File: config.mk
export PLATFORM = ihp-sg13g2
export DESIGN_NAME = apb_master_flat
export DESIGN_NICKNAME = d
export VERILOG_FILES = /design/src/rtl/apb_master_if.sv /design/src/rtl/apb_master.sv /design/src/flat_wrapper.sv
export SDC_FILE = /design/constraint.sdc
export NUM_CORES = 1
export LEC_CHECK = 0
export ABC_AREA = 1
export ABC_CLOCK_PERIOD_IN_PS = 800
export BUFFER_PORTS_ARGS = -buffer_cell sg13g2_buf_4
export CAP_MARGIN = 20
export CELL_PAD_IN_SITES_DETAIL_PLACEMENT = 1
export CELL_PAD_IN_SITES_GLOBAL_PLACEMENT = 2
export CORE_ASPECT_RATIO = 0.9
export CORE_MARGIN = 35
export CORE_UTILIZATION = 26
export DETAILED_ROUTE_END_ITERATION = 8
export GPL_TIMING_DRIVEN = 0
export PLACE_DENSITY_LB_ADDON = 0.1
export SLEW_MARGIN = 20
export SYNTH_ARGS = -nofsm -noshare
export SYNTH_HDL_FRONTEND = slang
export SYNTH_SLANG_ARGS = --single-unit
File: constraint.sdc
create_clock -name pclk -period 0.8 [get_ports pclk]
set_input_delay 0.08 -clock pclk [delete_from_list [all_inputs] [get_ports pclk]]
set_output_delay 0.08 -clock pclk [all_outputs]
set_load 0.01 [all_outputs]
File: src/rtl/apb_master_if.sv
// Command, response and APB bus signals of the UART-side APB initiator.
// master: the apb_master view; slave: the command source / APB fabric view.
interface apb_master_if #(
    parameter int ADDR_W = 4,
    parameter int DATA_W = 8
);
    logic              cmd_valid;
    logic              cmd_ready;
    logic              cmd_write;
    logic [ADDR_W-1:0] cmd_addr;
    logic [DATA_W-1:0] cmd_wdata;
    logic              rsp_valid;
    logic              rsp_ready;
    logic [DATA_W-1:0] rsp_rdata;
    logic              rsp_err;
    logic              psel;
    logic              penable;
    logic              pwrite;
    logic [ADDR_W-1:0] paddr;
    logic [DATA_W-1:0] pwdata;
    logic [DATA_W-1:0] prdata;
    logic              pready;
    logic              pslverr;

    modport master (
        input  cmd_valid, cmd_write, cmd_addr, cmd_wdata, rsp_ready,
        input  prdata, pready, pslverr,
        output cmd_ready, rsp_valid, rsp_rdata, rsp_err,
        output psel, penable, pwrite, paddr, pwdata
    );

    modport slave (
        output cmd_valid, cmd_write, cmd_addr, cmd_wdata, rsp_ready,
        output prdata, pready, pslverr,
        input  cmd_ready, rsp_valid, rsp_rdata, rsp_err,
        input  psel, penable, pwrite, paddr, pwdata
    );
endinterface

File: src/rtl/apb_master.sv
// APB initiator: one command -> SETUP/ACCESS transfer -> held response.
// Define APB_TIMEOUT_EN to abort ACCESS after TIMEOUT cycles without pready.
module apb_master #(
    parameter int ADDR_W  = 4,
    parameter int DATA_W  = 8,
    parameter int TIMEOUT = 16
) (
    input  logic         pclk,
    input  logic         preset,
    apb_master_if.master bus
);
    typedef enum logic [1:0] {S_IDLE, S_SETUP, S_ACCESS, S_RESP} state_t;

    state_t            r_state;
    state_t            w_next;
    logic              r_pwrite;
    logic [ADDR_W-1:0] r_paddr;
    logic [DATA_W-1:0] r_pwdata;
    logic [DATA_W-1:0] r_rdata;
    logic              r_err;
    logic              w_done;
    logic              w_abort;

`ifdef APB_TIMEOUT_EN
    logic [7:0] r_wait_cnt;

    always_ff @(posedge pclk or posedge preset) begin
        if (preset)
            r_wait_cnt <= '0;
        else if (r_state == S_SETUP)
            r_wait_cnt <= '0;
        else if (r_state == S_ACCESS && !bus.pready)
            r_wait_cnt <= r_wait_cnt + 8'd1;
    end

    // pready on the limit cycle wins: abort only while the slave is still stalling
    assign w_abort = (r_state == S_ACCESS) && !bus.pready &&
                     (r_wait_cnt == 8'(TIMEOUT - 1));
`else
    logic [7:0] w_unused_timeout;
    assign w_unused_timeout = 8'(TIMEOUT);
    assign w_abort = 1'b0;
`endif

    assign w_done = (r_state == S_ACCESS) && bus.pready;

    always_ff @(posedge pclk or posedge preset) begin
        if (preset)
            r_state <= S_IDLE;
        else
            r_state <= w_next;
    end

    always_comb begin
        w_next = r_state;
        case (r_state)
            S_IDLE:   if (bus.cmd_valid) w_next = S_SETUP;
            S_SETUP:  w_next = S_ACCESS;
            S_ACCESS: if (w_done || w_abort) w_next = S_RESP;
            S_RESP:   if (bus.rsp_ready) w_next = S_IDLE;
            default:  w_next = S_IDLE;
        endcase
    end

    always_comb begin
        bus.cmd_ready = (r_state == S_IDLE);
        bus.psel      = (r_state == S_SETUP) || (r_state == S_ACCESS);
        bus.penable   = (r_state == S_ACCESS);
        bus.rsp_valid = (r_state == S_RESP);
    end

    // Address/data are latched only on acceptance and stay put through IDLE
    always_ff @(posedge pclk or posedge preset) begin
        if (preset) begin
            r_pwrite <= 1'b0;
            r_paddr  <= '0;
            r_pwdata <= '0;
        end else if (r_state == S_IDLE && bus.cmd_valid) begin
            r_pwrite <= bus.cmd_write;
            r_paddr  <= bus.cmd_addr;
            r_pwdata <= bus.cmd_wdata;
        end
    end

    always_ff @(posedge pclk or posedge preset) begin
        if (preset) begin
            r_rdata <= '0;
            r_err   <= 1'b0;
        end else if (w_done) begin
            r_err   <= bus.pslverr;
            r_rdata <= r_pwrite ? '0 : bus.prdata;
        end else if (w_abort) begin
            r_err   <= 1'b1;
            r_rdata <= '0;
        end
    end

    assign bus.pwrite    = r_pwrite;
    assign bus.paddr     = r_paddr;
    assign bus.pwdata    = r_pwdata;
    assign bus.rsp_rdata = r_rdata;
    assign bus.rsp_err   = r_err;
endmodule

File: src/flat_wrapper.sv
// flat-port wrapper written by rule: the top's interface ports become plain ports
module apb_master_flat 
#(
    parameter int ADDR_W  = 4,
    parameter int DATA_W  = 8,
    parameter int TIMEOUT = 16
)
  (pclk, preset, bus_cmd_valid, bus_cmd_write, bus_cmd_addr, bus_cmd_wdata, bus_rsp_ready, bus_prdata, bus_pready, bus_pslverr, bus_cmd_ready, bus_rsp_valid, bus_rsp_rdata, bus_rsp_err, bus_psel, bus_penable, bus_pwrite, bus_paddr, bus_pwdata);
  apb_master_if #(.ADDR_W(ADDR_W), .DATA_W(DATA_W)) bus_i ();
  input  logic pclk;
  input  logic preset;
  input wire logic [$bits(bus_i.cmd_valid)-1:0] bus_cmd_valid;
  input wire logic [$bits(bus_i.cmd_write)-1:0] bus_cmd_write;
  input wire logic [$bits(bus_i.cmd_addr)-1:0] bus_cmd_addr;
  input wire logic [$bits(bus_i.cmd_wdata)-1:0] bus_cmd_wdata;
  input wire logic [$bits(bus_i.rsp_ready)-1:0] bus_rsp_ready;
  input wire logic [$bits(bus_i.prdata)-1:0] bus_prdata;
  input wire logic [$bits(bus_i.pready)-1:0] bus_pready;
  input wire logic [$bits(bus_i.pslverr)-1:0] bus_pslverr;
  output wire logic [$bits(bus_i.cmd_ready)-1:0] bus_cmd_ready;
  output wire logic [$bits(bus_i.rsp_valid)-1:0] bus_rsp_valid;
  output wire logic [$bits(bus_i.rsp_rdata)-1:0] bus_rsp_rdata;
  output wire logic [$bits(bus_i.rsp_err)-1:0] bus_rsp_err;
  output wire logic [$bits(bus_i.psel)-1:0] bus_psel;
  output wire logic [$bits(bus_i.penable)-1:0] bus_penable;
  output wire logic [$bits(bus_i.pwrite)-1:0] bus_pwrite;
  output wire logic [$bits(bus_i.paddr)-1:0] bus_paddr;
  output wire logic [$bits(bus_i.pwdata)-1:0] bus_pwdata;
  assign bus_i.cmd_valid = bus_cmd_valid;
  assign bus_i.cmd_write = bus_cmd_write;
  assign bus_i.cmd_addr = bus_cmd_addr;
  assign bus_i.cmd_wdata = bus_cmd_wdata;
  assign bus_i.rsp_ready = bus_rsp_ready;
  assign bus_i.prdata = bus_prdata;
  assign bus_i.pready = bus_pready;
  assign bus_i.pslverr = bus_pslverr;
  assign bus_cmd_ready = bus_i.cmd_ready;
  assign bus_rsp_valid = bus_i.rsp_valid;
  assign bus_rsp_rdata = bus_i.rsp_rdata;
  assign bus_rsp_err = bus_i.rsp_err;
  assign bus_psel = bus_i.psel;
  assign bus_penable = bus_i.penable;
  assign bus_pwrite = bus_i.pwrite;
  assign bus_paddr = bus_i.paddr;
  assign bus_pwdata = bus_i.pwdata;
  apb_master #(.ADDR_W(ADDR_W), .DATA_W(DATA_W), .TIMEOUT(TIMEOUT)) u_core (.pclk(pclk), .preset(preset), .bus(bus_i));
endmodule
* Word level (Yosys, flattened, before mapping)
Index checks and enable logic that the tools add are counted.
** Operators by class
- Equality and inequality tests :: 6
- Multiplexer cells :: 7
- Reductions and logical operators :: 5
** Operators with widths (number)
- 8-bit two-way mux :: 2
- 2-bit case mux with 4 select lines :: 1
- 2-bit two-way mux :: 3
- 2-bit == test (second input constant) :: 2
- 2-bit inequality test (second input constant) :: 2
- 3-bit AND reduction :: 1
- 2-bit by 1-bit == test with 1-bit output (second input constant) :: 1
- 1-bit logical AND :: 2
- 2-bit logical NOT :: 1
- 2-bit by 1-bit inequality test with 1-bit output (second input constant) :: 1
- 1-bit logical OR :: 1
- 1-bit two-way mux :: 1
** Word-level totals
- Register bits after elaboration :: 24
- Word-level logic and storage cells :: 24
- Bits of input ports :: 27

* Longest topological paths before layout
Gate-level depths: netlist of run 1.
- Depth in word-level cells :: 4
- Gate-level depth with buffers :: 6
- Gate-level depth less buffers :: 5

* Worst setup path after synthesis of run 1
OpenSTA, ideal clock, no wires.
- Path kind :: register to register
- Start :: register u_core.r_state[1]
- End :: register u_core.r_rdata[0], in the netlist u_core.bus.rsp_rdata[0]
- Stages on the path, launching flop included :: 6
- Period minus slack after synthesis :: 0.792 ns
- Arrival time :: 0.665 ns
- Path slack :: 0.008 ns
- Cells stage by stage :: dfrbpq_1 > inv_4 > nor2_2 > nand2_2 > buf_8 > o21ai_1
** Between the ends
- Cells in the longest elaborated chain, start to end :: 2
** RTL lines
- from (decl) :: RTL line apb_master.sv:14 : state_t r_state;
- from (signal assigned) :: RTL line apb_master.sv:51 : r_state <= w_next;
- 2-bit == test
- via bus_penable :: RTL line flat_wrapper.sv:25 : output wire logic [$bits(bus_i.penable)-1:0] bus_penable;
- 1-bit logical AND :: RTL line apb_master.sv:45 : assign w_done = (r_state == S_ACCESS) && bus.pready;
- to (signal assigned) :: RTL line apb_master.sv:91 : r_rdata <= r_pwrite ? '0 : bus.prdata;
- to (decl) :: RTL line apb_master.sv:19 : logic [DATA_W-1:0] r_rdata;
The timed path passes the listed nets, and every way through them passes these cells.
A chain may end at the register's enable or synchronous reset.

* Worst setup path in the final report of run 1
- Start :: register u_core.r_state[1]
- End :: output bus_psel
** Between the ends
- Cells in the longest elaborated chain, start to end :: 2
- Elaborated cells on any way between the ends :: 3
- Those cells by class :: eq/ne (2); reduce/logical (1)
** RTL lines
- 2-bit by 1-bit == test with 1-bit output or 2-bit == test (tied branches) :: RTL line apb_master.sv:67 : bus.psel = (r_state == S_SETUP) || (r_state == S_ACCESS);
- 1-bit logical OR * :: RTL line apb_master.sv:67
- to (decl) :: RTL line flat_wrapper.sv:24 : output wire logic [$bits(bus_i.psel)-1:0] bus_psel;
Mark *: on every way between the ends. The rest lies on a longest branch, timed or not.

==> reports/qor.txt, run 1 <==
Status - finished, violations left
Violated checks - negative setup slack
Remaining DRCs - 0
Grt total ovfl - 0
Max-cap violations - 0
Max Fclk - 1.22 GHz
Seq cells post-synth - 24
Slowest CP cell - dfrbpq_2
Die area - 24000 µm²
Post-Synthesis Cells - 113
Final wirelength - 5750 µm
Arrival @ worst endpoint - 0.74 ns
Via/cell ratio - 4.93
Hold crit path type - in2reg
Final setup vio count - 2
CTS tree - built
Clk slew on worst S/H paths - 0.05 ns
Sequential area share after synthesis - 62.5%
Clk Tree Root Cell - buf_4
CP Data Required Time - 0.72 ns
Power per cell area - 1650 nW/µm²
Hold Path Sink - u_core.bus.pwdata[7]
FF-to-FF End - u_core.bus.rsp_rdata[5]
Yosys warnings - 1
# diodes - 0
Synth top area cells - dfrbpq_1, nand2_1, o21ai_1
Vias - 932
Crit path top cell by count - nor2_2
# port buffers - 52
Max Root-Sink Buffers - 2
Tightest Pin Transition - 0.242 ns
CTS Buf Count - 5
Hold depth - 3
Commonest non-fill, non-tap cells in the layout - buf_4, nand2_1, dfrbpq_1
Cells on worst reg2reg path - 6
Crit. End Element - output port
Leak pwr - 241 nW
DPL Wire Length - 4700 µm
Pins Over Slew Limit - 0
FP Rows - 20
GRT Max-Usage Layer - Metal2
Htree depth - 2
Metal2 Use GR - 7.70%
Max-fanout violation count - 0
Metal4 GRT Util - 0%
Die Height - 151 µm
Clock Skews - 0.00215 ns
Worst-skew pair later-pin latency - 0.19 ns
Syn Std Cell Area - 1880 µm²
CTS Sinks - 24
Worst setup margin - -0.0194 ns
Final worst-path cycle share - 102%
GPL Wtd Cong - 0.535
CP max stage delay - 0.22 ns
Synth top area share - 62.5%
Worst relative slew slack - 90.3%
Top_reg_cell synth - dfrbpq_1
Worst-path cell chain - buf_2 -> nor2_2 -> nor2_2 -> inv_2 -> buf_8
Number of global-route vias before repair - 1052
Critical path class - reg2out
Share of cells above drive strength 1 - 43.9%
GRT Overall Usage - 3.17%
Initial antenna violation count - 0
Chip Width - 160 µm
Worst hold start - bus_cmd_wdata[7]
Synth area leader - dfrbpq_1
Initial core utilization - 27.8%
Num ports - 53
Largest net degree at the start of global routing - 9
Net Count, Synth - 140
Final Non-Filler Cells - 189
Commonest non-fill, non-tap cell in the layout - buf_4
Synth-to-Final Area Change - 62.8%
Inst Count DP - 174
Setup tns final - -0.0316 ns
RSZ-0062 raised after global routing - true
Worst vdd ir - 19.7 mV
First-pass GRT wire length - 7920 µm
Flop2flop setup slack - 0 ns
Avg WL per Cell - 30.4 µm
Synthesized area per cell - 16.6 µm²
Core Footprint - 6750 µm²
Global-route Metal3 utilization - 5.29%
CP Max Fanout - 3
Pre-antenna DRT Iters - 3
Minimum clock period - 0.819 ns
Final Hold Viols - 0
Unique cell type count in the Yosys netlist - 13
# Taps - 0
ANT nets after route - 0
CP Launch Type - register
Final nets - 218
DR iter-0 viols - 23
FF-to-FF Start - u_core.r_state[1]
[state kept, by name, summed over array words and instances, names as in the netlist]
| name | count |
|---|---|
| u_core.bus.pwrite | 1 |
| u_core.bus.pwdata | 8 |
| u_core.r_state | 2 |
| u_core.bus.paddr | 4 |
| u_core.bus.rsp_err | 1 |
| u_core.bus.rsp_rdata | 8 |
[final cells by class]
| class | count | area, µm² |
|---|---|---|
| fillers | 466 | 3690 |
| flip-flops and latches | 24 | 1180 |
| repair buffers | 71 | 1040 |
| multi-input cells | 65 | 553 |
| inverters | 21 | 122 |
| plain buffers | 3 | 92.5 |
| clock buffers | 5 | 72.6 |
[cells in the mapped netlist (2+ instances only)]
cell and number:
dfrbpq_1 24, inv_1 20, o21ai_1 21, nand2_1 33
nor2_2 2, buf_4 2, nor2_1 3, a21oi_1 2
nand2_2 2
[worst max path at each step]
| stage | start | end | slack [ns] |
|---|---|---|---|
| 2_1_floorplan | u_core.r_state[1] | u_core.bus.rsp_rdata[0] | 0.008 |
| 3_3_place_gp | preset | u_core.bus.pwdata[1] | -0.15 |
| 3_5_place_dp | u_core.r_state[1] | u_core.bus.rsp_rdata[5] | -0.34 |
| 4_1_cts | u_core.r_state[1] | u_core.bus.rsp_rdata[5] | -0.03 |
| 5_1_grt | u_core.r_state[1] | bus_psel | -0.07 |
| 6_report | u_core.r_state[1] | bus_psel | -0.02 |
[logic make-up (layout without fill, tap and decap cells)]
family / after synthesis / count (layout) / synth area share (%)
compound gates: 23 / 23 / 11.1
simple gates: 42 / 42 / 17.2
flops: 24 / 24 / 62.5
buf+inv: 24 / 100 / 9.17
[worst max-delay path: cells and delay by family, from the launching register on]
kind	cells	cell delay, ns
flops	1	0.22
buf+inv	3	0.21
simple gates	2	0.12
[metrics by stage]
stage	util [%]	instance area, µm²	hold WS, ns	setup slack (ns)	total power [W]
2_1_floorplan	-	1880	0.189	0.00758	0.00313
5_1_grt	45.3	3060	0.0467	-0.0710	0.00535
4_1_cts	43.8	2960	0.0524	-0.0337	0.00499
6_report	45.3	3060	0.0532	-0.0194	0.00506
3_3_place_gp	39.0	2630	0.255	-0.153	0.00408
3_5_place_dp	40.0	2700	0.260	-0.337	0.00418
[per-layer routing]
| metal | routed length (µm) | vias up | share of wire (%) |
|---|---|---|---|
| Metal5 | 0 | - | 0 |
| Metal3 | 2630 | 0 | 46 |
| Metal1 | - | 518 | - |
| Metal2 | 3120 | 414 | 54 |
| Metal4 | 0 | 0 | 0 |
[power breakdown]
part           internal, W  total, W  switching [W]
Sequential         0.00232   0.00252       0.000201
Combinational      0.00119   0.00205       0.000860
Clock             0.000231  0.000490       0.000259
Total              0.00374   0.00506        0.00132
[timing repair]
item | 4_1_cts | 5_1_grt
pin swaps | 10 | 5
hold buffers | 0 | 0
resized for setup | 22 | 14
setup buffers | 8 | 4
endpoints found under the setup margin | 23 | 22
No activity file was read; power rests on OpenSTA's default activity.
==> run 2, diff against run 1 <==
- SETUP_SLACK_MARGIN: not set -> 0.15
==> reports/qor.txt, run 2 (same netlist as run 1, synthesis figures left out) <==
Status - finished, violations left
Violated checks - negative setup slack
CP Max Fanout - 8
Final Non-Filler Cells - 201
Initial antenna violation count - 0
Tot Pwr - 0.00531 W
Die area - 24000 µm²
Tightest Pin Transition - 0.240 ns
Max Root-Sink Buffers - 2
Power per cell area - 1650 nW/µm²
GRT Overall Usage - 3.28%
Final nets - 227
Minimum clock period - 0.877 ns
# Taps - 0
Arrival @ worst endpoint - 0.94 ns
Chip Width - 160 µm
Critical path class - reg2reg
Commonest non-fill, non-tap cell in the layout - buf_4
Max-cap violations - 0
Fillers - 467
Worst-path cell chain - buf_1 -> nor2_2 -> nand2_2 -> buf_8 -> buf_16 -> o21ai_1
Worst relative slew slack - 90.4%
Delay-heaviest family, CP - buffers and inverters
CP max stage delay - 0.21 ns
Htree depth - 2
Via/cell ratio - 4.86
Largest net degree at the start of global routing - 9
Die Height - 151 µm
Hold crit path type - in2reg
Final setup vio count - 25
Number of global-route vias before repair - 1082
Share of cells above drive strength 1 - 43.8%
CP Data Required Time - 0.87 ns
Final wirelength - 5930 µm
Avg WL per Cell - 29.5 µm
Hold buffer count at CTS - 0
WL Metal2 - 3340 µm
Pins Over Slew Limit - 0
Commonest non-fill, non-tap cells in the layout - buf_4, nand2_1, dfrbpq_1
Vias - 977
Remaining DRCs - 0
First-pass GRT wire length - 8310 µm
RSZ-0062 raised after global routing - true
Crit. End Element - register
Grt total ovfl - 0
Final Hold Viols - 0
CP Launch Type - register
Final worst-path cycle share - 110%
Clock Skews - 0.00409 ns
CTS Buf Count - 5
Max Fclk - 1.14 GHz
Clk slew on worst S/H paths - 0.05 ns
# port buffers - 52
Clk Tree Root Cell - buf_4
Worst setup margin - -0.0772 ns
CTS tree - built
Synth-to-Final Area Change - 71.4%
Core Footprint - 6750 µm²
ANT nets after route - 0
Inst Count DP - 174
Max-fanout violation count - 0
# diodes - 0
GPL Wtd Cong - 0.533
Leak pwr - 232 nW
CTS Sinks - 24
CP bufs+invs - 3
Initial core utilization - 27.8%
Routed length on Metal4 - 21 µm
Final core utilization - 47.7%
DPL Wire Length - 4540 µm
Num ports - 53
Slowest CP cell - dfrbpq_2
Metal3 WL - 2570 µm
Worst vdd ir - 17.7 mV
Worst-skew pair later-pin latency - 0.19 ns
FP Rows - 20
Top sig layer - Metal4
Pre-antenna DRT Iters - 4
DR iter-0 viols - 23
## run 2: cell types whose count changed in the layout (fill, tap and decap cells not counted), sizes merged
cell / change
buf: +12
## run 2: final cells by class
| type | instances | area [µm²] | share of cell area [%] |
|---|---|---|---|
| clock buffer | 8 | 94.3 | 2.93 |
| inverter | 21 | 125 | 3.89 |
| multi-input combinational | 65 | 559 | 17.3 |
| buffer | 3 | 92.5 | 2.87 |
| timing repair buffer | 80 | 1170 | 36.4 |
| sequential | 24 | 1180 | 36.6 |
## run 2: report_power, final
part / total [W] / switching, W / internal (W)
logic: 0.00225 / 0.000913 / 0.00134
clock network: 0.000534 / 0.000261 / 0.000273
registers: 0.00253 / 0.000211 / 0.00232
total: 0.00531 / 0.00138 / 0.00393
## run 2: final timing paths
| check | from | endpoint | slack, ns | depth (start not counted) |
|---|---|---|---|---|
| max in group asynchronous | preset | u_core.bus.rsp_err | 0.24 | 4 |
| min in group asynchronous | preset | u_core.r_state[0] | 0.25 | 3 |
| setup / recovery | u_core.r_state[1] | u_core.bus.pwdata[5] | -0.08 | 6 |
| setup reg to reg | u_core.r_state[1] | u_core.bus.pwdata[5] | -0.08 | 6 |
| hold / removal | bus_cmd_wdata[4] | u_core.bus.pwdata[4] | 0.05 | 3 |
| hold reg to reg | u_core.bus.pwdata[4] | u_core.bus.pwdata[4] | 0.29 | 2 |
## run 2: what timing repair did
item | 4_1_cts | 5_1_grt
gates resized for setup | 31 | 8
endpoints found under the setup margin | 27 | 28
setup buffers | 17 | 2
pin swaps | 9 | 2
## run 2: layer usage
metal | vias to the layer above | track usage [%]
Metal1 | 544 | -
Metal2 | 431 | 8.19
Metal3 | 2 | 5.29
Metal4 | 0 | 0
Metal5 | - | 0
## run 2: stage by stage
step | hold WS [ns] | cell area (µm²) | setup WS, ns | setup TNS [ns]
floorplan | 0.190 | 1900 | 0.0403 | 0
global placement | 0.255 | 2660 | -0.0463 | -0.372
detailed placement | 0.259 | 2720 | -0.322 | -4.27
CTS | 0.0471 | 3170 | -0.0352 | -0.205
global route | 0.0385 | 3220 | -0.144 | -2.50
finish | 0.0538 | 3220 | -0.0772 | -1.17
## run 2: worst register-to-register path, stage by stage (launching register included)
cell,delay (ns)
dfrbpq_2,0.21
buf_1,0.09
nor2_2,0.08
nand2_2,0.12
buf_8,0.11
buf_16,0.08
o21ai_1,0.07
==> run 3, diff against run 2 <==
- PLACE_DENSITY_LB_ADDON: 0.1 -> 0.12
==> reports/qor.txt, run 3 (same netlist as run 1, synthesis figures left out) <==
Sw Pwr - 0.00132 W
Power share of the clock group - 10.4%
Worst relative slew slack - 89.7%
Switching Share - 25.2%
Sequential power share - 48.0%
# port buffers - 52
Max-cap violations - 0
WL Metal2 - 3000 µm
CP Max Fanout - 8
# diodes - 0
Power per cell area - 1650 nW/µm²
Tightest Pin Transition - 0.258 ns
Critical path class - reg2reg
Hold crit path type - in2reg
CTS Sinks - 24
Setup tns final - -0.0287 ns
CTS Buf Count - 5
Final Cell Area - 3170 µm²
Chip Width - 160 µm
Leak pwr - 234 nW
Worst vdd ir - 7.19 mV
Final worst-path cycle share - 102%
Status - finished, violations left
Initial core utilization - 27.8%
Remaining DRCs - 0
Via/cell ratio - 4.87
Number of global-route vias before repair - 1109
Pins Over Slew Limit - 0
Vias - 954
Clk slew on worst S/H paths - 0.05 ns
Final wirelength - 5580 µm
DPL Wire Length - 4570 µm
Pre-antenna DRT Iters - 2
Max Fclk - 1.23 GHz
FP Rows - 20
Die area - 24000 µm²
Htree depth - 2
Max-fanout violation count - 0
CP Launch Type - register
First-pass GRT wire length - 7970 µm
Metal3 WL - 2570 µm
Clock Skews - 0.00275 ns
Violated checks - negative setup slack
Minimum clock period - 0.813 ns
Setup WS pre-CTS - -0.309 ns
# Taps - 0
Final nets - 222
Crit. End Element - register
ANT nets after route - 0
Internal power - 0.00391 W
Core Footprint - 6750 µm²
Worst setup margin - -0.0126 ns
Commonest non-fill, non-tap cells in the layout - buf_4, nand2_1, dfrbpq_1
Routed length on Metal4 - 8 µm
Worst-skew pair later-pin latency - 0.19 ns
CTS tree - built
Synth-to-Final Area Change - 68.7%
CP Data Required Time - 0.86 ns
DR iter-0 viols - 14
Final setup vio count - 3
Clk Tree Root Cell - buf_4
Largest net degree at the start of global routing - 9
Max Root-Sink Buffers - 2
RSZ-0062 raised after global routing - true
Avg WL per Cell - 28.5 µm
Share of cells above drive strength 1 - 42.9%
Comb power frac - 41.6%
Final Hold Viols - 0
Tot Pwr - 0.00523 W
Commonest non-fill, non-tap cell in the layout - buf_4
Flop2flop setup slack - -0.01 ns
Num ports - 53
Die Height - 151 µm
Grt total ovfl - 0
Placed Area - 2720 µm²
Arrival @ worst endpoint - 0.88 ns
Initial antenna violation count - 0
GPL Wtd Cong - 0.504
GRT Overall Usage - 3.16%
==> run 3: cell count changes in the layout (fill, tap and decap cells not counted) <==
cell,change
nand2_1,+4
nand2_2,-4
buf_1,-6
inv_1,+1
buf_2,+1
inv_2,-1
==> run 3: area by class of cell <==
cell class / count / area (µm²)
plain buffers: 3 / 92.5
inverters: 21 / 123
fillers: 466 / 3580
clock buffers: 8 / 94.3
repair buffers: 75 / 1140
multi-input cells: 65 / 544
flip-flops and latches: 24 / 1180
==> run 3: stage by stage <==
stage	instances	hold WS (ns)	utilization, %
after global placement	165	0.256	39.4
after global routing	196	0.0430	47.0
after floorplan	113	0.190	-
final	196	0.0544	47.0
after CTS	194	0.0415	46.4
after detailed placement	174	0.260	40.3
==> run 3: metal layers <==
layer,up-vias,GRT usage [%],part of all wire [%]
Metal3,2,5.57,46
Metal5,-,0,0
Metal2,420,7.28,54
Metal1,532,-,-
Metal4,0,0,0.14
==> run 3: path summary, 6_finish.rpt <==
check / startpoint / end / cells after the start
max: u_core.r_state[1] / u_core.bus.rsp_rdata[4] / 7
min: bus_cmd_addr[3] / u_core.bus.paddr[3] / 3
max reg2reg: u_core.r_state[1] / u_core.bus.rsp_rdata[4] / 7
min reg2reg: u_core.bus.pwdata[2] / u_core.bus.pwdata[2] / 2
max in group asynchronous: preset / u_core.bus.rsp_err / 4
min in group asynchronous: preset / u_core.r_state[0] / 3
==> run 3: power groups by stage <==
| stage | combinational, W | clock [W] | sequential, W |
|---|---|---|---|
| after floorplan | 0.000579 | 0 | 0.00259 |
| after global placement | 0.00160 | 0 | 0.00253 |
| after detailed placement | 0.00166 | 0 | 0.00254 |
| after CTS | 0.00217 | 0.000564 | 0.00252 |
| after global routing | 0.00239 | 0.000607 | 0.00254 |
| final | 0.00218 | 0.000545 | 0.00251 |
==> run 3: worst max-delay path, cell delays in order, from the launching register on <==
cell	delay, ns
dfrbpq_2	0.22
inv_4	0.03
nor2_2	0.06
nand2_2	0.07
buf_8	0.09
buf_16	0.07
buf_16	0.07
o21ai_1	0.09
==> run 3: timing repair <==
| action | 4_1_cts | 5_1_grt |
|---|---|---|
| hold buffers | 0 | 0 |
| gates resized for setup | 30 | 4 |
| endpoints found under the setup margin | 26 | 28 |
| pin swaps | 9 | 6 |
| setup buffers | 12 | 2 |
